File: config.mk
export PLATFORM = asap7
export DESIGN_NAME = bus_cmd_master
export DESIGN_NICKNAME = d
export VERILOG_FILES = /design/src/rtl/bus_cmd_master.sv
export SDC_FILE = /design/constraint.sdc
export NUM_CORES = 1
export LEC_CHECK = 0
export ABC_AREA = 0
export BUFFER_PORTS_ARGS = -buffer_cell BUFx3_ASAP7_75t_R
export CAP_MARGIN = 40
export CORE_MARGIN = 1.2
export CORE_UTILIZATION = 52
export CORNER = BC
export CTS_CLUSTER_DIAMETER = 20
export DETAILED_ROUTE_END_ITERATION = 16
export PLACE_DENSITY = 0.86
export SETUP_SLACK_MARGIN = 2.0
export SYNTH_ARGS = -nofsm -noshare
export SYNTH_HDL_FRONTEND = slang
export SYNTH_SLANG_ARGS = --single-unit
File: constraint.sdc
# times in ps, capacitances in fF
create_clock -name bus_clk -period 255 [get_ports bus_clk]
set_input_delay 25.5 -clock bus_clk [delete_from_list [all_inputs] [get_ports bus_clk]]
set_output_delay 25.5 -clock bus_clk [all_outputs]
set_load 5 [all_outputs]
File: src/rtl/bus_cmd_master.sv
// Purpose : single-outstanding command master. It turns a host command handshake into
//           one bus request pulse and returns the slave's completion, or a timeout error,
//           as a held response.
// Latency : command accept to m_req is 1 cycle. m_req to rsp_valid is (ack offset + 1)
//           cycles, or TIMEOUT+1 cycles on timeout. The shortest command-to-command
//           period is 4 cycles.
// Backpr. : cmd_ready is low from command accept until the response is taken. The
//           response and its data stay held while rsp_ready is low.
// Ports   : cmd_*  host command channel (valid/ready; rd_wr_l 1=read).
//           rsp_*  host response channel (valid/ready; rd_data, err).
//           m_*    bus master side: m_req pulse with held direction, address and data;
//                  m_ack pulse with m_rd_data coming back from the slave.
module bus_cmd_master #(
  parameter int DATAW   = 32,
  parameter int ADDRW   = 24,
  parameter int TIMEOUT = 63   // legal 1..255
) (
  input  logic             bus_clk,
  input  logic             bus_reset_l,
  input  logic             cmd_valid,
  output logic             cmd_ready,
  input  logic             cmd_rd_wr_l,
  input  logic [ADDRW-1:0] cmd_addr,
  input  logic [DATAW-1:0] cmd_wr_data,
  output logic             rsp_valid,
  input  logic             rsp_ready,
  output logic [DATAW-1:0] rsp_rd_data,
  output logic             rsp_err,
  output logic             m_req,
  output logic             m_rd_wr_l,
  output logic [ADDRW-1:0] m_addr,
  output logic [DATAW-1:0] m_wr_data,
  input  logic             m_ack,
  input  logic [DATAW-1:0] m_rd_data
);

  typedef enum logic [1:0] {
    ST_IDLE = 2'd0,
    ST_REQ  = 2'd1,
    ST_WAIT = 2'd2,
    ST_RSP  = 2'd3
  } state_t;

  localparam logic [7:0] TO_LIM = 8'(TIMEOUT);

  state_t             state_q, state_d;
  logic [7:0]         cnt_q, cnt_d;
  logic [7:0]         cnt_inc;
  logic               timeout_hit;
  logic               m_rd_wr_l_q, m_rd_wr_l_d;
  logic [ADDRW-1:0]   m_addr_q, m_addr_d;
  logic [DATAW-1:0]   m_wr_data_q, m_wr_data_d;
  logic [DATAW-1:0]   rsp_rd_data_q, rsp_rd_data_d;
  logic               rsp_err_q, rsp_err_d;
  logic               cmd_hs;

  // Counter saturates at all-ones rather than wrapping.
  assign cnt_inc = (cnt_q == 8'hFF) ? cnt_q : cnt_q + 8'd1;
  // The incremented count is the number of WAIT cycles seen so far. Hitting TO_LIM
  // therefore lands the response exactly TIMEOUT+1 cycles after the m_req cycle.
  assign timeout_hit = (cnt_inc >= TO_LIM);
  assign cmd_hs      = cmd_valid && (state_q == ST_IDLE);

  // ---------------- FSM: state register ----------------
  always_ff @(posedge bus_clk or negedge bus_reset_l) begin
    if (!bus_reset_l) begin
      state_q <= ST_IDLE;
    end else begin
      state_q <= state_d;
    end
  end

  // ---------------- FSM: next-state logic ----------------
  always_comb begin
    state_d = state_q;
    case (state_q)
      ST_IDLE: if (cmd_valid)               state_d = ST_REQ;
      ST_REQ:                               state_d = ST_WAIT;
      ST_WAIT: if (m_ack || timeout_hit)    state_d = ST_RSP;
      ST_RSP:  if (rsp_ready)               state_d = ST_IDLE;
      default:                              state_d = ST_IDLE;
    endcase
  end

  // ---------------- FSM: outputs ----------------
  // cmd_ready is gated by reset so that every output reads 0 while reset is held.
  always_comb begin
    cmd_ready = bus_reset_l && (state_q == ST_IDLE);
    m_req     = (state_q == ST_REQ);
    rsp_valid = (state_q == ST_RSP);
  end

  // ---------------- datapath next-state ----------------
  always_comb begin
    m_rd_wr_l_d   = m_rd_wr_l_q;
    m_addr_d      = m_addr_q;
    m_wr_data_d   = m_wr_data_q;
    cnt_d         = cnt_q;
    rsp_rd_data_d = rsp_rd_data_q;
    rsp_err_d     = rsp_err_q;

    if (cmd_hs) begin
      m_rd_wr_l_d = cmd_rd_wr_l;
      m_addr_d    = cmd_addr;
      m_wr_data_d = cmd_wr_data;
    end

    if (state_q == ST_REQ) begin
      cnt_d = 8'd0;
    end

    if (state_q == ST_WAIT) begin
      cnt_d = cnt_inc;
      // An ack takes priority over a timeout in the same cycle.
      if (m_ack) begin
        rsp_rd_data_d = m_rd_wr_l_q ? m_rd_data : '0;
        rsp_err_d     = 1'b0;
      end else if (timeout_hit) begin
        rsp_rd_data_d = '0;
        rsp_err_d     = 1'b1;
      end
    end
  end

  // ---------------- datapath registers ----------------
  always_ff @(posedge bus_clk or negedge bus_reset_l) begin
    if (!bus_reset_l) begin
      m_rd_wr_l_q   <= 1'b0;
      m_addr_q      <= '0;
      m_wr_data_q   <= '0;
      cnt_q         <= 8'd0;
      rsp_rd_data_q <= '0;
      rsp_err_q     <= 1'b0;
    end else begin
      m_rd_wr_l_q   <= m_rd_wr_l_d;
      m_addr_q      <= m_addr_d;
      m_wr_data_q   <= m_wr_data_d;
      cnt_q         <= cnt_d;
      rsp_rd_data_q <= rsp_rd_data_d;
      rsp_err_q     <= rsp_err_d;
    end
  end

  assign m_rd_wr_l   = m_rd_wr_l_q;
  assign m_addr      = m_addr_q;
  assign m_wr_data   = m_wr_data_q;
  assign rsp_rd_data = rsp_rd_data_q;
  assign rsp_err     = rsp_err_q;

endmodule

# Word level (Yosys, flattened, before mapping)
# Cells that the tools add are included.
# word_totals
latchBits	0
output_inout_bits	93
reg_bits	100
mem_bits_rw	0
n_memories	0
input_bits	94
mem_bits_ro	0
# classes
n_eq_ne	7
n_mul	0
n_mux	12
n_div	0
add_sub_neg	1
magnitude_cmp	1
n_bitwise	0
shift	0
reduce_logical	8
# op_table
cell	n
two-way mux 32 bit	3
two-way mux 8 bit	3
adder 8 x 1 -> 8 bit, second input constant	1
== test 8 bit, second input constant	1
greater-or-equal comparator 8 x 6 -> 1 bit, second input constant	1
one-hot mux 2 bit (4 select lines)	1
two-way mux 2 bit	3
== test 2 bit, second input constant	2
inequality test 2 bit, second input constant	2
nonzero test 2 bit	2
AND reduction 3 bit	1
== test 2 x 1 -> 1 bit, second input constant	1
logical AND 1 bit	2
zero test 2 bit	1
two-way mux 1 bit	2
inequality test 2 x 1 -> 1 bit, second input constant	1
AND reduction 2 bit	1
logical OR 1 bit	1

# Longest topological paths before layout
# Gate-level depths: netlist of the first run.
# logic_depth
ltp_word	6
ltp_mapped	7

# Worst setup path after synthesis of the first run
# Ideal clock, no wire load.
# synth_timing
kind	register to register
startpoint	register cnt_q[2]
endpoint	register rsp_rd_data_q[22], in the netlist rsp_rd_data[22]
t_required_ps	240.3
period_less_slack_ps	221.1
path_stages_with_launch	8
path_slack_ps	33.9
t_arrival_ps	206.5
cell_sequence	DFFASRHQNx1 -> OR5x1 -> BUFx3 -> OA211x2 -> OA31x2 -> BUFx3 -> OAI21x1 -> OA21x2
# synth_between
elab_chain_cells	5
# synth_lines
item	line_no	rtl
from (decl)	47	logic [7:0] cnt_q, cnt_d;
from (signal assigned)	138	cnt_q <= cnt_d;
adder 8 x 1 -> 8 bit or == test 8 bit (tied branches)	58	assign cnt_inc = (cnt_q == 8'hFF) ? cnt_q : cnt_q + 8'd1;
two-way mux 8 bit *	58	
greater-or-equal comparator 8 x 6 -> 1 bit *	61	assign timeout_hit = (cnt_inc >= TO_LIM);
nonzero test 2 bit (no line) *	n/a	
AND reduction 2 bit (no line) *	n/a	
to (signal assigned)	139	rsp_rd_data_q <= rsp_rd_data_d;
to (decl)	53	logic [DATAW-1:0] rsp_rd_data_q, rsp_rd_data_d;
# Mark *: on every way between the ends. The rest lies on a longest branch, timed or not.
# A chain may end at the register's enable or synchronous reset.

# Worst setup path after layout of the first run
# layout_timing
startpoint	register state_q[0]
endpoint	output m_req
# layout_between
elab_chain_cells	1
# layout_lines
item	line_no	rtl
from (decl)	46	state_t state_q, state_d;
from (signal assigned)	69	state_q <= state_d;
== test 2 x 1 -> 1 bit	89	m_req = (state_q == ST_REQ);
to (decl)	29	output logic m_req,
# Every way passes these cells.

==> results of run 1 <==
-- synth_stat cells (all sizes together), types with 2 or more instances --
master / number / area [µm²]
AND2: 6 / 0.525
AND3: 39 / 3.41
AO21: 61 / 5.34
AO32: 2 / 0.233
AOI211: 2 / 0.350
AOI22: 2 / 0.292
BUF: 33 / 2.68
DFFASRHQN: 100 / 37.9
INV: 98 / 4.29
NAND2: 5 / 0.437
NOR2: 60 / 5.25
OA21: 36 / 3.67
OAI21: 36 / 4.20
OR3: 5 / 0.437
OR4: 3 / 0.306
-- per-layer routing --
layer  vias to the layer above  GRT usage, %  share of wire [%]
M5                           0          3.96                5.1
M2                        3303          24.6                 31
M1                        2327             -                  -
M3                         572          24.8                 50
M4                         107          4.43                 14
M7                           -             0                  0
M6                           0             0                  0
-- area by class of cell --
| class | count | area [µm²] | share of cell area, % |
|---|---|---|---|
| repair buffers | 351 | 28.7 | 27.2 |
| multi-input cells | 264 | 25.5 | 24.2 |
| clock buffers | 15 | 2.04 | 1.94 |
| tie cells | 100 | 4.37 | 4.15 |
| flip-flops and latches | 100 | 37.9 | 36.0 |
| clock inverters | 1 | 0.102 | 0.0968 |
| inverters | 98 | 4.29 | 4.07 |
| well taps | 84 | 2.45 | 2.32 |
-- worst max-delay path: stages, from the launching register on --
cell and delay [ps]:
DFFASRHQNx1 61, BUFx3 29, INVx1 30, AND2x2 28
BUFx3 19
-- how the worst max path moves through the flow --
stage	startpoint	end	slack (ps)	cells past startpoint
after floorplan	cnt_q[2]	rsp_rd_data[22]	34	7
after global placement	cnt_q[3]	rsp_rd_data[9]	29	6
after detailed placement	cnt_q[3]	rsp_rd_data[6]	25	6
final	state_q[0]	m_req	12	4
after CTS	state_q[0]	m_req	13	4
after global routing	state_q[0]	m_req	5	4
-- flip-flops by register name (all words and copies together), names as in the netlist --
| register | cells |
|---|---|
| cnt_q | 8 |
| state_q | 2 |
| m_wr_data | 32 |
| rsp_rd_data | 32 |
| rsp_err | 1 |
| m_rd_wr_l | 1 |
| m_addr | 24 |
-- power groups by stage --
stage,registers (mW),logic (mW),clock network [mW]
floorplan,1.24,1.45,0
global route,1.27,2.17,0.418
detailed placement,1.26,2.02,0
finish,1.26,2.10,0.400
CTS,1.25,2.08,0.401
global placement,1.26,2.00,0
-- what timing repair did --
item | CTS | global route
endpoints found under the setup margin | 0 | 0
setup buffers | 0 | 0
endpoints found under the hold margin | 91 | 14
hold buffers | 145 | 6
-- cell families (layout without fill, tap and decap cells) --
| group | Yosys count | in the layout |
|---|---|---|
| other | 1 | 100 |
| buffers and inverters | 131 | 465 |
| AO/OA/AOI/OAI | 143 | 143 |
| flip-flops | 100 | 100 |
| AND/OR/NAND/NOR | 121 | 121 |
-- per-stage QoR --
stage	hold WS (ps)	setup WS [ps]	util, %	std cells	total power, mW
floorplan	8.60	33.9	-	595	2.68
global placement	39.4	28.8	70.4	846	3.26
detailed placement	39.4	25.0	70.4	846	3.29
CTS	0.00483	12.9	80.1	1007	3.73
global route	2.14	4.63	80.4	1013	3.86
finish	3.07	12.4	80.4	1013	3.76
==> impl_metrics.csv, run 1 <==
group,metric,value,unit
placement,place_area,92.2,µm²
yosys,ys_ff_latch,100,
cells_and_area,diodes,0,
detailed_routing,route.layer.m2.wl,601,µm
yosys,synthArstFlopShare,100,%
power,p_seq_share,33.4,%
clock_network,clockBufferDepth,2,
clock_network,h-tree-depth,3,
yosys,yosysSeqAreaShare,53.8,%
sta,finalSetupViolations,0,
placement,numPortBuffers,186,
sta,finalSetupTns,0,ps
floorplan,io_pins,187,
grt,grt_pass1_vias,6141,
detailed_routing,routed_wl,1.96,mm
power,cellLeakagePower,50.2,nW
power,power_density,35700,mW/mm²
floorplan,coreArea,131,µm²
yosys,synth_cell_type_count,25,
setup_path,end_kind,"primary output",
cells_and_area,layout-drive-gt1-share,44.5,%
detailed_routing,via_per_inst,6.23,
setup_path,critPathKind,"flop to primary output",
placement,place_hpwl,1.25,mm
setup_path,cp-start-kind,"flop",
power,switching_share,42.5,%
min_path,hold_path_class,"input port to asynchronous set/reset pin",
cells_and_area,fin_area,105,µm²
clock_network,cts_made_buffers,9,
yosys,syn_inst,496,
cells_and_area,area_growth,49.6,%
cells_and_area,nFillCells,548,
yosys,synth_xor_area_share,0,%
floorplan,start_util,53.8,%
detailed_routing,drt-initial-drc-count,198,
grt,track_usage,11.8,%
floorplan,die_area,197,µm²
setup_path,cp_max_fo,11,
cells_and_area,final_cell_mix,"BUFx3, BUFx2, DFFASRHQNx1, TIEHIx1, INVx1",
sta,rsz0062_at_grt,"false",
power,p_int,2.16,mW
power,comb_power_share,55.9,%
power,p_switching,1.60,mW
setup_path,arrival,217,ps
detailed_routing,firstDrtPassIters,3,
setup_path,ff2ff_path_depth,6,
floorplan,num_rows,42,
clock_network,post_cts_resized,0,
detailed_routing,drtAntennaViolNets,0,
setup_path,r2r-start,"cnt_q[3]",
yosys,avgSynthCellArea,0.142,µm²
yosys,syn-cell-area,70.5,µm²
sta,finalCritPeriodShare,95.2,%
placement,place_congestion,0.568,
detailed_routing,wl_m3,976,µm
detailed_routing,wl_m4,280,µm
sta,hold_viol_final,0,
sta,max_freq,4120,MHz
grt,grt_overflow,0,
yosys,synthFlopType,"DFFASRHQNx1",
cells_and_area,layout_commonest_cell,"BUFx3",
cells_and_area,nNetsFinal,1018,
run,cap_violations,0,
yosys,synth-simple-area-share,15.3,%
detailed_routing,wire_per_inst,1.93,µm
sta,drv_slew,0,
clock_network,cts_tree,"built",
power,pwr-share-clk,10.6,%
run_status,status,"finished clean",
yosys,synth_compound_area_share,21.0,%
yosys,synth_warnings,1,
detailed_routing,drc,0,
setup_path,reg2reg_slack,13,ps
detailed_routing,vias,6309,
clock_network,cts-root-buf,"BUFx4",
floorplan,fp.dieH,14.0,µm
yosys,synth_fa_ha_area_share,0,%
floorplan,die_x,14.0,µm
clock_network,clk_pin_slew_worst_paths,21,ps
sta,slew-limit-headroom,27.1,%
grt,grt_max_degree,101,
power,ir_worst_vdd,0.0131,V
clock_network,clock_sinks,100,
sta,period_needed,243,ps
sta,clock_skew,3.23,ps
grt,grt_pass1_wl,3.00,mm
setup_path,cp.required,230,ps
sta,tightestPinTransition,233,ps
clock_network,clkLatencyLatePin,48,ps
yosys,synth_comb_area_leader,"compound AO/OA/AOI/OAI gates",
setup_path,r2r-end,"state_q[0]",
(Power assumes the default switching activity.)
==> run 2, diff against run 1 <==
CORE_UTILIZATION = 50   (was 52)
PLACE_DENSITY = 0.84   (was 0.86)
REMOVE_ABC_BUFFERS = 1   (was default)
TNS_END_PERCENT = 30   (was default)
==> impl_metrics.csv, run 2 (synthesis results as in run 1) <==
group,metric,value,unit
sta,fin_ws,14.4,ps
cells_and_area,multiInputGateArea,25.5,µm²
floorplan,start_util,51.3,%
power,power_density,35000,mW/mm²
detailed_routing,wl_m4,261,µm
setup_path,r2r-start,"cnt_q[1]",
grt,grt_pass1_vias,5970,
placement,numPortBuffers,186,
sta,max_freq,4160,MHz
clock_network,clkLatencyLatePin,49,ps
detailed_routing,vias,6293,
cells_and_area,area_growth,49.9,%
detailed_routing,via_per_inst,6.18,
cells_and_area,layout-drive-gt1-share,44.7,%
power,cellLeakagePower,50.7,nW
sta,slew-limit-headroom,31.5,%
setup_path,cp-startpoint,"cnt_q[1]",
setup_path,cp-start-kind,"flop",
run,cap_violations,0,
setup_path,end_kind,"flop",
setup_path,crit_path_cell_trace,"OR5x1 > BUFx3 > NOR2x1 > OA31x2 > OR2x6 > OA21x2",
placement,pre_cts_slack,25.2,ps
placement,place_hpwl,1.24,mm
cells_and_area,final_cells,1019,
setup_path,critPathKind,"flop to flop",
setup_path,worst_path_max_delay_cell,"DFFASRHQNx1",
grt,track_usage,11.1,%
floorplan,num_rows,43,
clock_network,cts-root-buf,"BUFx4",
setup_path,critPathBufInv,1,
setup_path,arrival,277,ps
detailed_routing,route.layer.m2.wl,631,µm
setup_path,reg2reg_slack,14,ps
floorplan,coreArea,137,µm²
detailed_routing,drc,0,
grt,grt_overflow,0,
cells_and_area,nNetsFinal,1023,
floorplan,fp.dieH,14.3,µm
grt,grt_pass1_wl,3.00,mm
sta,tightestPinTransition,219,ps
cells_and_area,diodes,0,
floorplan,die_x,14.3,µm
setup_path,path_delay_family,"simple AND/OR/NAND/NOR gates",
cells_and_area,seqCellArea,37.9,µm²
sta,finalSetupViolations,0,
detailed_routing,wire_per_inst,1.82,µm
placement,place_congestion,0.553,
sta,clock_skew,3.35,ps
clock_network,clockBufferDepth,2,
placement,post-place-cells,852,
detailed_routing,wl_m3,879,µm
setup_path,cp_max_fo,33,
power,ir_worst_vdd,0.0124,V
clock_network,cts_made_buffers,9,
cells_and_area,utilization,76.9,%
detailed_routing,drtAntennaViolNets,0,
detailed_routing,routed_wl,1.86,mm
sta,hold_viol_final,1,
clock_network,h-tree-depth,3,
min_path,hold_path_class,"input port to asynchronous set/reset pin",
sta,worst_hold_slack,-0.421,ps
clock_network,clock_sinks,100,
setup_path,cp_slowest_stage_delay,53,ps
clock_network,postCtsSetupBuffers,0,
detailed_routing,drt-initial-drc-count,128,
setup_path,ff2ff_path_depth,6,
sta,rsz0062_at_grt,"false",
setup_path,r2r-end,"rsp_rd_data[15]",
floorplan,io_pins,187,
detailed_routing,firstDrtPassIters,4,
run_status,status,"complete, but fails checks",
clock_network,clk_pin_slew_worst_paths,21,ps
sta,finalCritPeriodShare,94.3,%
sta,drv_slew,0,
sta,period_needed,241,ps
clock_network,cts_tree,"built",
setup_path,cp.required,291,ps
run_status,violations,"hold timing",
cells_and_area,final_cell_mix,"BUFx3, BUFx2, DFFASRHQNx1, TIEHIx1, INVx1",
floorplan,die_area,204,µm²
cells_and_area,nFillCells,560,
cells_and_area,layout_commonest_cell,"BUFx3",
grt,grt_max_degree,101,
-- run 2: worst register-to-register path: stages (launching register included) --
cell         delay, ps
DFFASRHQNx1         53
OR5x1               39
BUFx3               20
NOR2x1               9
OA31x2              38
OR2x6               35
OA21x2              34
-- run 2: layout make-up --
type,count,share of cell area [%]
clock buffer,12,1.42
timing repair buffer,356,27.7
inverter,98,4.06
sequential,100,35.9
tie,100,4.14
tap,86,2.37
clock inverter,3,0.221
multi-input combinational,264,24.2
-- run 2: how the worst max path moves through the flow --
stage	end	cells past startpoint
2_1_floorplan	m_addr[0]	3
3_3_place_gp	rsp_rd_data[20]	6
3_5_place_dp	rsp_rd_data[9]	6
4_1_cts	rsp_rd_data[11]	6
5_1_grt	rsp_rd_data[15]	6
6_report	rsp_rd_data[15]	6
-- run 2: per-layer routing --
metal	vias up	track usage, %	part of all wire, %
M7	-	0	0
M6	0	0	0
M5	0	4.23	4.6
M4	84	4.02	14
M3	590	21.1	47
M2	3283	25.6	34
M1	2336	-	-
-- run 2: power breakdown --
group,internal [mW],switching [mW]
logic,0.948,1.15
clock network,0.153,0.192
registers,1.01,0.241
-- run 2: per-stage QoR --
stage / total power, mW / hold slack [ps] / instance area [µm²] / setup TNS (ps)
final: 3.70 / -0.421 / 106 / 0
after global routing: 3.80 / 4.08 / 106 / 0
after CTS: 3.68 / 3.23 / 106 / 0
after detailed placement: 3.29 / 39.6 / 92.8 / 0
after global placement: 3.26 / 39.4 / 92.8 / 0
after floorplan: 2.67 / 8.60 / 72.1 / -11562
-- run 2: repair_timing --
action / in CTS / in global routing
resized for setup: 0 / 0
hold buffers: 151 / 1
hold endpoints to repair: 91 / 24
